**config.mk**
```make
export PLATFORM = asap7
export DESIGN_NAME = alu_ctrl_issue_flat
export DESIGN_NICKNAME = d
export VERILOG_FILES = /design/src/rtl/alu_ctrl_issue_pkg.sv /design/src/rtl/alu_ctrl_issue_if.sv /design/src/rtl/alu_ctrl_issue_skid.sv /design/src/rtl/alu_ctrl_issue.sv /design/src/flat_wrapper.sv
export SDC_FILE = /design/constraint.sdc
export NUM_CORES = 1
export LEC_CHECK = 0
export BUFFER_PORTS_ARGS = -buffer_cell BUFx4_ASAP7_75t_R
export CORE_ASPECT_RATIO = 1.2
export CORE_UTILIZATION = 47
export CORNER = TC
export DETAILED_ROUTE_END_ITERATION = 10
export GPL_ROUTABILITY_DRIVEN = 0
export GPL_TIMING_DRIVEN = 0
export HOLD_SLACK_MARGIN = 3.0
export MAX_ROUTING_LAYER = M5
export PLACE_DENSITY = 0.81
export SYNTH_ARGS = -nofsm -noshare
export SYNTH_HDL_FRONTEND = slang
export SYNTH_SLANG_ARGS = --single-unit
```
**constraint.sdc**
```tcl
# times in ps, capacitances in fF
create_clock -name clk -period 340 [get_ports clk]
set_clock_uncertainty 10 [all_clocks]
set_input_delay 34 -clock clk [delete_from_list [all_inputs] [get_ports clk]]
set_output_delay 34 -clock clk [all_outputs]
set_load 1 [all_outputs]
```
**src/rtl/alu_ctrl_issue_pkg.sv**
```systemverilog
// Shared definitions for the ALU opcode issue path.
//  - ALU opcode encodings driven onto the ALU opcode input
//  - RV32I major opcode constants used by the decoder
//  - alu_issue_t: the decoded payload carried through the skid buffer
package alu_pkg;

  localparam logic [2:0] ALU_NONE = 3'b000;
  localparam logic [2:0] ALU_ADD  = 3'b001;
  localparam logic [2:0] ALU_SUB  = 3'b010;
  localparam logic [2:0] ALU_AND  = 3'b011;
  localparam logic [2:0] ALU_OR   = 3'b100;
  localparam logic [2:0] ALU_SLL  = 3'b101;
  localparam logic [2:0] ALU_SRL  = 3'b110;

  localparam logic [6:0] OPC_RTYPE  = 7'b0110011;
  localparam logic [6:0] OPC_ITYPE  = 7'b0010011;
  localparam logic [6:0] OPC_LOAD   = 7'b0000011;
  localparam logic [6:0] OPC_STORE  = 7'b0100011;
  localparam logic [6:0] OPC_BRANCH = 7'b1100011;

  typedef struct packed {
    logic [2:0] opcode;
    logic       op2_imm;
    logic       is_branch;
    logic       illegal;
  } alu_issue_t;

endpackage

```
**src/rtl/alu_ctrl_issue_if.sv**
```systemverilog
// Handshake bundle between fetch/decode, this issue block and the execute stage.
//  master : the issue block (accepts instr, produces the decoded op)
//  slave  : the surrounding environment (supplies instr, consumes the op)
//  in_valid/in_ready/instr          : instruction side handshake
//  out_valid/out_ready              : issued-op side handshake
//  alu_opcode/op2_imm/is_branch/illegal : issued op payload
//  illegal_cnt                      : saturating count of issued illegal ops
interface alu_ctrl_issue_if #(
  parameter int unsigned CNT_W = 16
);
  logic             in_valid;
  logic             in_ready;
  logic [31:0]      instr;
  logic             out_valid;
  logic             out_ready;
  logic [2:0]       alu_opcode;
  logic             op2_imm;
  logic             is_branch;
  logic             illegal;
  logic [CNT_W-1:0] illegal_cnt;

  modport master (
    input  in_valid, instr, out_ready,
    output in_ready, out_valid, alu_opcode, op2_imm, is_branch, illegal, illegal_cnt
  );

  modport slave (
    output in_valid, instr, out_ready,
    input  in_ready, out_valid, alu_opcode, op2_imm, is_branch, illegal, illegal_cnt
  );
endinterface

```
**src/rtl/alu_ctrl_issue_skid.sv**
```systemverilog
// alu_skid_buffer: 2-entry registered valid/ready stage (output reg + skid entry).
//  clk, rst  : clock, synchronous active-high reset
//  i_valid   : upstream valid        o_ready : upstream ready (flops and rst only)
//  i_data    : upstream payload
//  o_valid   : downstream valid      i_ready : downstream ready
//  o_data    : downstream payload (registered)
module alu_skid_buffer
  import alu_pkg::*;
(
  input  logic       clk,
  input  logic       rst,
  input  logic       i_valid,
  output logic       o_ready,
  input  alu_issue_t i_data,
  output logic       o_valid,
  input  logic       i_ready,
  output alu_issue_t o_data
);

  logic       r_out_valid;
  alu_issue_t r_out_data;
  logic       r_skid_valid;
  alu_issue_t r_skid_data;
  logic       w_in_xfer;
  logic       w_out_xfer;

  assign o_ready    = !r_skid_valid && !rst;
  assign w_in_xfer  = i_valid && o_ready;
  assign w_out_xfer = r_out_valid && i_ready;

  always_ff @(posedge clk) begin
    if (rst) begin
      r_out_valid  <= 1'b0;
      r_out_data   <= '0;
      r_skid_valid <= 1'b0;
      r_skid_data  <= '0;
    end else if (!r_out_valid || w_out_xfer) begin
      // Output slot frees up: the skid entry (older) has priority. When the
      // skid is full o_ready was low, so no new transfer competes with it.
      if (r_skid_valid) begin
        r_out_data   <= r_skid_data;
        r_out_valid  <= 1'b1;
        r_skid_valid <= 1'b0;
      end else if (w_in_xfer) begin
        r_out_data  <= i_data;
        r_out_valid <= 1'b1;
      end else begin
        r_out_valid <= 1'b0;
      end
    end else if (w_in_xfer) begin
      r_skid_data  <= i_data;
      r_skid_valid <= 1'b1;
    end
  end

  assign o_valid = r_out_valid;
  assign o_data  = r_out_data;

endmodule

```
**src/rtl/alu_ctrl_issue.sv**
```systemverilog
// alu_ctrl_issue: decodes RV32I instruction words into ALU opcode / operand-2
// select / branch flag and issues them through a 2-entry skid buffer.
// Unsupported functions are issued as illegal with opcode ALU_NONE.
//  clk, rst : clock, synchronous active-high reset
//  bus      : alu_ctrl_issue_if.master (instr in, decoded op out, illegal_cnt)
//  CNT_W    : illegal_cnt width
// Optional feature: define ALU_ILLEGAL_CNT_EN to enable the saturating
// illegal-op counter; otherwise illegal_cnt is tied to 0.
module alu_ctrl_issue
  import alu_pkg::*;
#(
  parameter int unsigned CNT_W = 16
) (
  input  logic                clk,
  input  logic                rst,
  alu_ctrl_issue_if.master    bus
);

  function automatic alu_issue_t f_legal(input logic [2:0] i_op, input logic i_imm,
                                         input logic i_br);
    alu_issue_t v;
    v.opcode    = i_op;
    v.op2_imm   = i_imm;
    v.is_branch = i_br;
    v.illegal   = 1'b0;
    return v;
  endfunction

  function automatic alu_issue_t f_decode(input logic [31:0] i_instr);
    logic [6:0] v_opc;
    logic [2:0] v_f3;
    logic [6:0] v_f7;
    alu_issue_t v_d;
    v_opc = i_instr[6:0];
    v_f3  = i_instr[14:12];
    v_f7  = i_instr[31:25];
    v_d         = '0;
    v_d.illegal = 1'b1;
    case (v_opc)
      OPC_RTYPE: begin
        case (v_f3)
          3'b000: begin
            if (v_f7 == 7'h00)      v_d = f_legal(ALU_ADD, 1'b0, 1'b0);
            else if (v_f7 == 7'h20) v_d = f_legal(ALU_SUB, 1'b0, 1'b0);
          end
          3'b111: if (v_f7 == 7'h00) v_d = f_legal(ALU_AND, 1'b0, 1'b0);
          3'b110: if (v_f7 == 7'h00) v_d = f_legal(ALU_OR,  1'b0, 1'b0);
          3'b001: if (v_f7 == 7'h00) v_d = f_legal(ALU_SLL, 1'b0, 1'b0);
          3'b101: if (v_f7 == 7'h00) v_d = f_legal(ALU_SRL, 1'b0, 1'b0);
          default: ;
        endcase
      end
      OPC_ITYPE: begin
        case (v_f3)
          3'b000: v_d = f_legal(ALU_ADD, 1'b1, 1'b0);
          3'b111: v_d = f_legal(ALU_AND, 1'b1, 1'b0);
          3'b110: v_d = f_legal(ALU_OR,  1'b1, 1'b0);
          3'b001: if (v_f7 == 7'h00) v_d = f_legal(ALU_SLL, 1'b1, 1'b0);
          3'b101: if (v_f7 == 7'h00) v_d = f_legal(ALU_SRL, 1'b1, 1'b0);
          default: ;
        endcase
      end
      OPC_LOAD, OPC_STORE: v_d = f_legal(ALU_ADD, 1'b1, 1'b0);
      OPC_BRANCH: begin
        if (v_f3 == 3'b000 || v_f3 == 3'b001) v_d = f_legal(ALU_SUB, 1'b0, 1'b1);
      end
      default: ;
    endcase
    return v_d;
  endfunction

  alu_issue_t w_dec;
  alu_issue_t w_out;
  logic       w_out_valid;
  logic       w_in_ready;

  assign w_dec = f_decode(bus.instr);

  alu_skid_buffer u_skid (
    .clk     (clk),
    .rst     (rst),
    .i_valid (bus.in_valid),
    .o_ready (w_in_ready),
    .i_data  (w_dec),
    .o_valid (w_out_valid),
    .i_ready (bus.out_ready),
    .o_data  (w_out)
  );

  assign bus.in_ready   = w_in_ready;
  assign bus.out_valid  = w_out_valid;
  assign bus.alu_opcode = w_out.opcode;
  assign bus.op2_imm    = w_out.op2_imm;
  assign bus.is_branch  = w_out.is_branch;
  assign bus.illegal    = w_out.illegal;

`ifdef ALU_ILLEGAL_CNT_EN
  logic [CNT_W-1:0] r_illegal_cnt;

  always_ff @(posedge clk) begin
    if (rst) begin
      r_illegal_cnt <= '0;
    end else if (w_out_valid && bus.out_ready && w_out.illegal && (r_illegal_cnt != '1)) begin
      r_illegal_cnt <= r_illegal_cnt + CNT_W'(1);
    end
  end

  assign bus.illegal_cnt = r_illegal_cnt;
`else
  assign bus.illegal_cnt = '0;
`endif

endmodule

```
**src/flat_wrapper.sv**
```systemverilog
// flat-port wrapper written by rule: the top's interface ports become plain ports
module alu_ctrl_issue_flat import alu_pkg::*;
#(
  parameter int unsigned CNT_W = 16
)
  (clk, rst, bus_in_valid, bus_instr, bus_out_ready, bus_in_ready, bus_out_valid, bus_alu_opcode, bus_op2_imm, bus_is_branch, bus_illegal, bus_illegal_cnt);
  alu_ctrl_issue_if #(.CNT_W(CNT_W)) bus_i ();
  input  logic clk;
  input  logic rst;
  input wire logic [$bits(bus_i.in_valid)-1:0] bus_in_valid;
  input wire logic [$bits(bus_i.instr)-1:0] bus_instr;
  input wire logic [$bits(bus_i.out_ready)-1:0] bus_out_ready;
  output wire logic [$bits(bus_i.in_ready)-1:0] bus_in_ready;
  output wire logic [$bits(bus_i.out_valid)-1:0] bus_out_valid;
  output wire logic [$bits(bus_i.alu_opcode)-1:0] bus_alu_opcode;
  output wire logic [$bits(bus_i.op2_imm)-1:0] bus_op2_imm;
  output wire logic [$bits(bus_i.is_branch)-1:0] bus_is_branch;
  output wire logic [$bits(bus_i.illegal)-1:0] bus_illegal;
  output wire logic [$bits(bus_i.illegal_cnt)-1:0] bus_illegal_cnt;
  assign bus_i.in_valid = bus_in_valid;
  assign bus_i.instr = bus_instr;
  assign bus_i.out_ready = bus_out_ready;
  assign bus_in_ready = bus_i.in_ready;
  assign bus_out_valid = bus_i.out_valid;
  assign bus_alu_opcode = bus_i.alu_opcode;
  assign bus_op2_imm = bus_i.op2_imm;
  assign bus_is_branch = bus_i.is_branch;
  assign bus_illegal = bus_i.illegal;
  assign bus_illegal_cnt = bus_i.illegal_cnt;
  alu_ctrl_issue #(.CNT_W(CNT_W)) u_core (.clk(clk), .rst(rst), .bus(bus_i));
endmodule
```
==> flow_summary.json, run 1 <==
{
  "outcome": "finished, final reports clean",
  "period_minus_slack_ps": 263,
  "seq_area_um2": 4.08,
  "criticalPathCategory": "register to register",
  "crit_buf_inv": 2,
  "p_int_uw": 76.7,
  "drv_cap": 0,
  "crit_family": "simple AND/OR/NAND/NOR gates",
  "dr.pass1.iters": 2,
  "syn_inst": 141,
  "drt_wl_total_um": 305,
  "end_kind": "register",
  "synthFlopType": "DFFHQNx1",
  "combPwrFrac": 0.287,
  "fp.dieW_um": 7.20,
  "row_count": 22,
  "drt-initial-drc-count": 15,
  "hold_viol_final": 0,
  "clock_sinks": 14,
  "cts-buffers-inserted": 3,
  "synthesis.area_um2": 15.2,
  "netSwitchingPower_uw": 28.9,
  "synth.yosys.seq_area_share": 0.268,
  "num_io_pins": 60,
  "area_delta_synth_final_pct": 32.1,
  "synth-seq-cells": 14,
  "cts_root_buffer": "BUFx2",
  "htreeDepth": 1,
  "startpoint_type": "register",
  "via_count": 1319,
  "clock_power_share": 0.226,
  "final_net_count": 224,
  "drive_gt1_frac": 0.414,
  "rsz0062_at_grt": "no",
  "worstPathArrival_ps": 294,
  "critical-path-max-stage-delay_ps": 67,
  "grt_start_max_net_pins": 11,
  "worstPathRequired_ps": 370,
  "final_cell_mix": "BUFx4, INVx1, BUFx2",
  "overflow": 0,
  "async_flop_share": 0,
  "cts_setup_buffers": 0,
  "hold_path_class": "input port to register",
  "drtAntennaViolNets": 0,
  "max-slew-margin-rel": 0.803,
  "initial_core_util": 0.500,
  "hpwl_um": 259,
  "die_area_um2": 59.2,
  "post_cts_resize_count": 0,
  "grt_pass1_wl_um": 507,
  "fillers": 190,
  "groute.usage.overall": 0.0849,
  "setup_viol_count_final": 0,
  "post_synth_num_cell_types": 29,
  "layout_commonest_cell": "BUFx4",
  "setup_slack_ps": 76.9,
  "multiInputGateArea_um2": 8.44,
  "swShare": 0.274,
  "place_area_um2": 19.8,
  "ir_drop_mv": 3.66,
  "final_cell_area_um2": 20.1,
  "clk_pin_slew_ps": 24,
  "vias_per_cell": 5.73,
  "postSynthAreaPerCell_um2": 0.108,
  "period_share": 0.774,
  "routedWlPerCell_um": 1.33,
  "synth_top_area_cell": "DFFHQNx1",
  "clockBufferDepth": 2,
  "cp_max_fo": 9,
  "cts_tree": "built",
  "yosysTopAreaCellShare": 0.268,
  "p_seq_frac": 0.487,
  "clkLatencyLatePin_ps": 42,
  "core_um2": 30.5,
  "yosys_warnings": 1,
  "tightest_slew_ps": 63.0,
  "finalMaxSlewViolations": 0,
  "power_density_nw_per_um2": 5250,
  "die_h_um": 8.23,
  "drc": 0,
  "synth_area_leaders": "DFFHQNx1, OR3x1, BUFx2",
  "cp_slowest_cell": "DFFHQNx1",
  "dp_slack_ps": 57.5,
  "port_buffers": 26,
  "grt_pass1_vias": 1256,
  "diodes": 0,
  "finalSetupTns_ps": 0,
  "p_leak_uw": 0.0188,
  "path_cells": "INVx1 -> OR5x1 -> BUFx2 -> OR4x1 -> OA211x2",
  "clock.fmax_mhz": 3800
}
## logic make-up (layout without fill, tap and decap cells)
| family | after synthesis | count (layout) | synth area share |
|---|---|---|---|
| and+or+nand+nor | 52 | 52 | 0.321 |
| buffers and inverters | 43 | 73 | 0.174 |
| AOI/OAI and AO/OA | 31 | 31 | 0.234 |
| DFF | 14 | 14 | 0.268 |
| other | 1 | 16 | 0.00287 |
## cell type report
type / count / share of cell area
sequential: 14 / 0.203
tap: 44 / 0.0638
clock buffer: 3 / 0.0109
tie: 16 / 0.0348
buffer: 20 / 0.0819
multi-input combinational: 83 / 0.420
inverter: 23 / 0.0500
timing repair buffer: 27 / 0.136
## power groups by stage
| stage | Combinational, uW | Sequential, uW | Clock (uW) |
|---|---|---|---|
| floorplan | 18.9 | 53.4 | 0 |
| finish | 30.3 | 51.5 | 23.8 |
| CTS | 30.1 | 51.5 | 23.9 |
| detailed placement | 29.8 | 53.5 | 0 |
| global placement | 29.5 | 53.5 | 0 |
| global route | 31.7 | 51.6 | 25.3 |
## final timing paths
check / cells after the start / startpoint / end / slack (ps)
max: 5 / u_core.u_skid.r_skid_valid / u_core.u_skid.r_skid_data[0] / 77
min: 3 / bus_out_ready / u_core.u_skid.r_skid_valid / 9
max reg2reg: 5 / u_core.u_skid.r_skid_valid / u_core.u_skid.r_skid_data[0] / 77
min reg2reg: 1 / u_core.u_skid.r_skid_data[4] / u_core.u_skid.r_skid_data[4] / 48
## worst min-delay path, delay by kind of cell
family,cells,cell delay (ps)
buf+inv,2,27
simple gates,1,15
## synthesized netlist by cell type, types with 3 or more instances
library cell	instances
AND2x2	5
OA21x2	7
NAND2x1	7
BUFx2	17
AO21x1	7
OA211x2	6
DFFHQNx1	14
OR4x1	5
OR2x2	5
AND3x1	3
OR3x1	19
INVx1	23
## flip-flops by register name, indices dropped and copies added (netlist names)
register / count
u_core.u_skid.r_skid_data: 6
u_core.u_skid.r_skid_valid: 1
u_core.u_skid.o_valid: 1
u_core.u_skid.o_data: 6
## repair_timing
item | CTS | global route
endpoints found under the setup margin | 0 | 0
endpoints found under the hold margin | 4 | 0
hold buffers | 1 | 0
## routing by layer
layer  vias to the layer above  GRT usage  part of all wire  routed length (um)
M7                           -          -                 0                   0
M6                           0          -                 0                   0
M5                           0     0.0298             0.056                  17
M4                          24     0.0151             0.075                  23
M3                          86      0.142              0.50                 154
M2                         663      0.129              0.36                 111
M1                         546          -                 -                   -
## through the flow
step	instances	total power, uW	hold WS (ps)	util
after floorplan	156	72.4	31.6	-
after global placement	226	83.0	46.4	0.650
after detailed placement	226	83.4	46.5	0.650
after CTS	230	105	9.11	0.660
after global routing	230	109	9.33	0.660
final	230	106	8.62	0.660
(Power assumes the default switching activity.)
==> inputs of run 2 (changes only) <==
- clock period: 340 -> 255 ps (I/O delays scaled with it)
==> flow_summary.json, run 2 (synthesis results as in run 1) <==
{
  "crit_start": "u_core.u_skid.r_skid_valid",
  "row_count": 22,
  "die_area_um2": 59.2,
  "wl_m2_um": 109,
  "clk_pin_slew_ps": 25,
  "power_density_nw_per_um2": 6960,
  "diodes": 0,
  "drive_gt1_frac": 0.426,
  "port_buffers": 26,
  "p_leak_uw": 0.0191,
  "wl_m4_um": 25,
  "num_io_pins": 60,
  "finalMaxSlewViolations": 0,
  "grt_pass1_wl_um": 514,
  "regToRegStartpoint": "u_core.u_skid.r_skid_valid",
  "grt_start_max_net_pins": 11,
  "vias_per_cell": 5.65,
  "hold_viol_final": 0,
  "core_um2": 30.5,
  "period_share": 0.964,
  "final_net_count": 226,
  "criticalPathCategory": "register to register",
  "hp-start": "rst",
  "cp_max_fo": 9,
  "die_h_um": 8.23,
  "drt-initial-drc-count": 14,
  "htreeDepth": 1,
  "drt_wl_total_um": 307,
  "clockBufferDepth": 2,
  "routedWlPerCell_um": 1.32,
  "final_util": 0.666,
  "final_cell_mix": "BUFx4, INVx1, BUFx2",
  "cts_root_buffer": "BUFx2",
  "clock_sinks": 14,
  "startpoint_type": "register",
  "clkLatencyLatePin_ps": 42,
  "setup_slack_ps": 9.25,
  "cts-buffers-inserted": 3,
  "end_kind": "register",
  "reg2reg_setup_slack_ps": 9,
  "outcome": "finished, final reports clean",
  "drc": 0,
  "cts_tree": "built",
  "dr.pass1.iters": 2,
  "setup_viol_count_final": 0,
  "rsz0062_at_grt": "no",
  "finalPower_uw": 141,
  "clock.fmax_mhz": 4070,
  "max-slew-margin-rel": 0.806,
  "groute.usage.overall": 0.0857,
  "fillers": 192,
  "initial_core_util": 0.500,
  "dp_slack_ps": -19.0,
  "hpwl_um": 259,
  "dpl.cell_count": 226,
  "tightest_slew_ps": 62.0,
  "area_delta_synth_final_pct": 33.2,
  "layout_commonest_cell": "BUFx4",
  "stdcell_count": 232,
  "worstPathRequired_ps": 286,
  "grt_pass1_vias": 1272,
  "overflow": 0,
  "worstPathArrival_ps": 277,
  "route.m3.wl_um": 156,
  "fp.dieW_um": 7.20,
  "via_count": 1310,
  "period_minus_slack_ps": 246,
  "hold_path_class": "input port to register",
  "drv_cap": 0,
  "ir_drop_mv": 4.93,
  "drtAntennaViolNets": 0
}
-- run 2: area by class of cell --
cell class / count / area, um^2 / share of cell area
Sequential cell: 14 / 4.08 / 0.201
Multi-Input combinational cell: 83 / 8.44 / 0.416
Tie cell: 16 / 0.700 / 0.0345
Tap cell: 44 / 1.28 / 0.0633
Timing Repair Buffer: 29 / 2.89 / 0.142
Clock buffer: 3 / 0.219 / 0.0108
Inverter: 23 / 1.02 / 0.0503
Buffer: 20 / 1.65 / 0.0812
-- run 2: report_power, final --
part,total [uW],internal [uW],switching (uW)
Combinational,40.9,23.0,17.8
Sequential,68.6,67.4,1.21
Clock,31.8,12.2,19.5
Total,141,103,38.6
-- run 2: critical path: stages, from the launching register on --
cell      delay (ps)
DFFHQNx1          62
INVx2             17
OR5x1             43
BUFx2             34
OR4x1             41
OA211x2           36
-- run 2: per-layer routing --
layer | GRT usage | part of all wire | vias up
M1 | - | - | 550
M2 | 0.129 | 0.36 | 649
M6 | - | 0 | 0
M7 | - | 0 | -
M3 | 0.144 | 0.51 | 90
M4 | 0.0165 | 0.081 | 21
M5 | 0.0298 | 0.052 | 0
-- run 2: path summary, 6_finish.rpt --
| path | end | cells past startpoint |
|---|---|---|
| worst min-delay path | u_core.u_skid.r_skid_data[4] | 3 |
| worst max-delay path | u_core.u_skid.r_skid_data[0] | 5 |
| worst min register to register | u_core.u_skid.r_skid_data[4] | 1 |
| worst max register to register | u_core.u_skid.r_skid_data[0] | 5 |
-- run 2: repair_timing --
action                                 in CTS  in global routing
hold buffers                                2                  0
endpoints found under the hold margin       5                  0
resized for setup                           0                  1
setup buffers                               1                  0
setup endpoints to repair                   1                  1
-- run 2: through the flow --
step	hold slack, ps	TNS [ps]	cell area [um^2]
4_1_cts	6.62	0	20.3
6_report	6.12	0	20.3
3_3_place_gp	37.9	-58.6	19.8
3_5_place_dp	38.0	-65.0	19.8
2_1_floorplan	23.1	0	15.9
5_1_grt	5.79	0	20.3
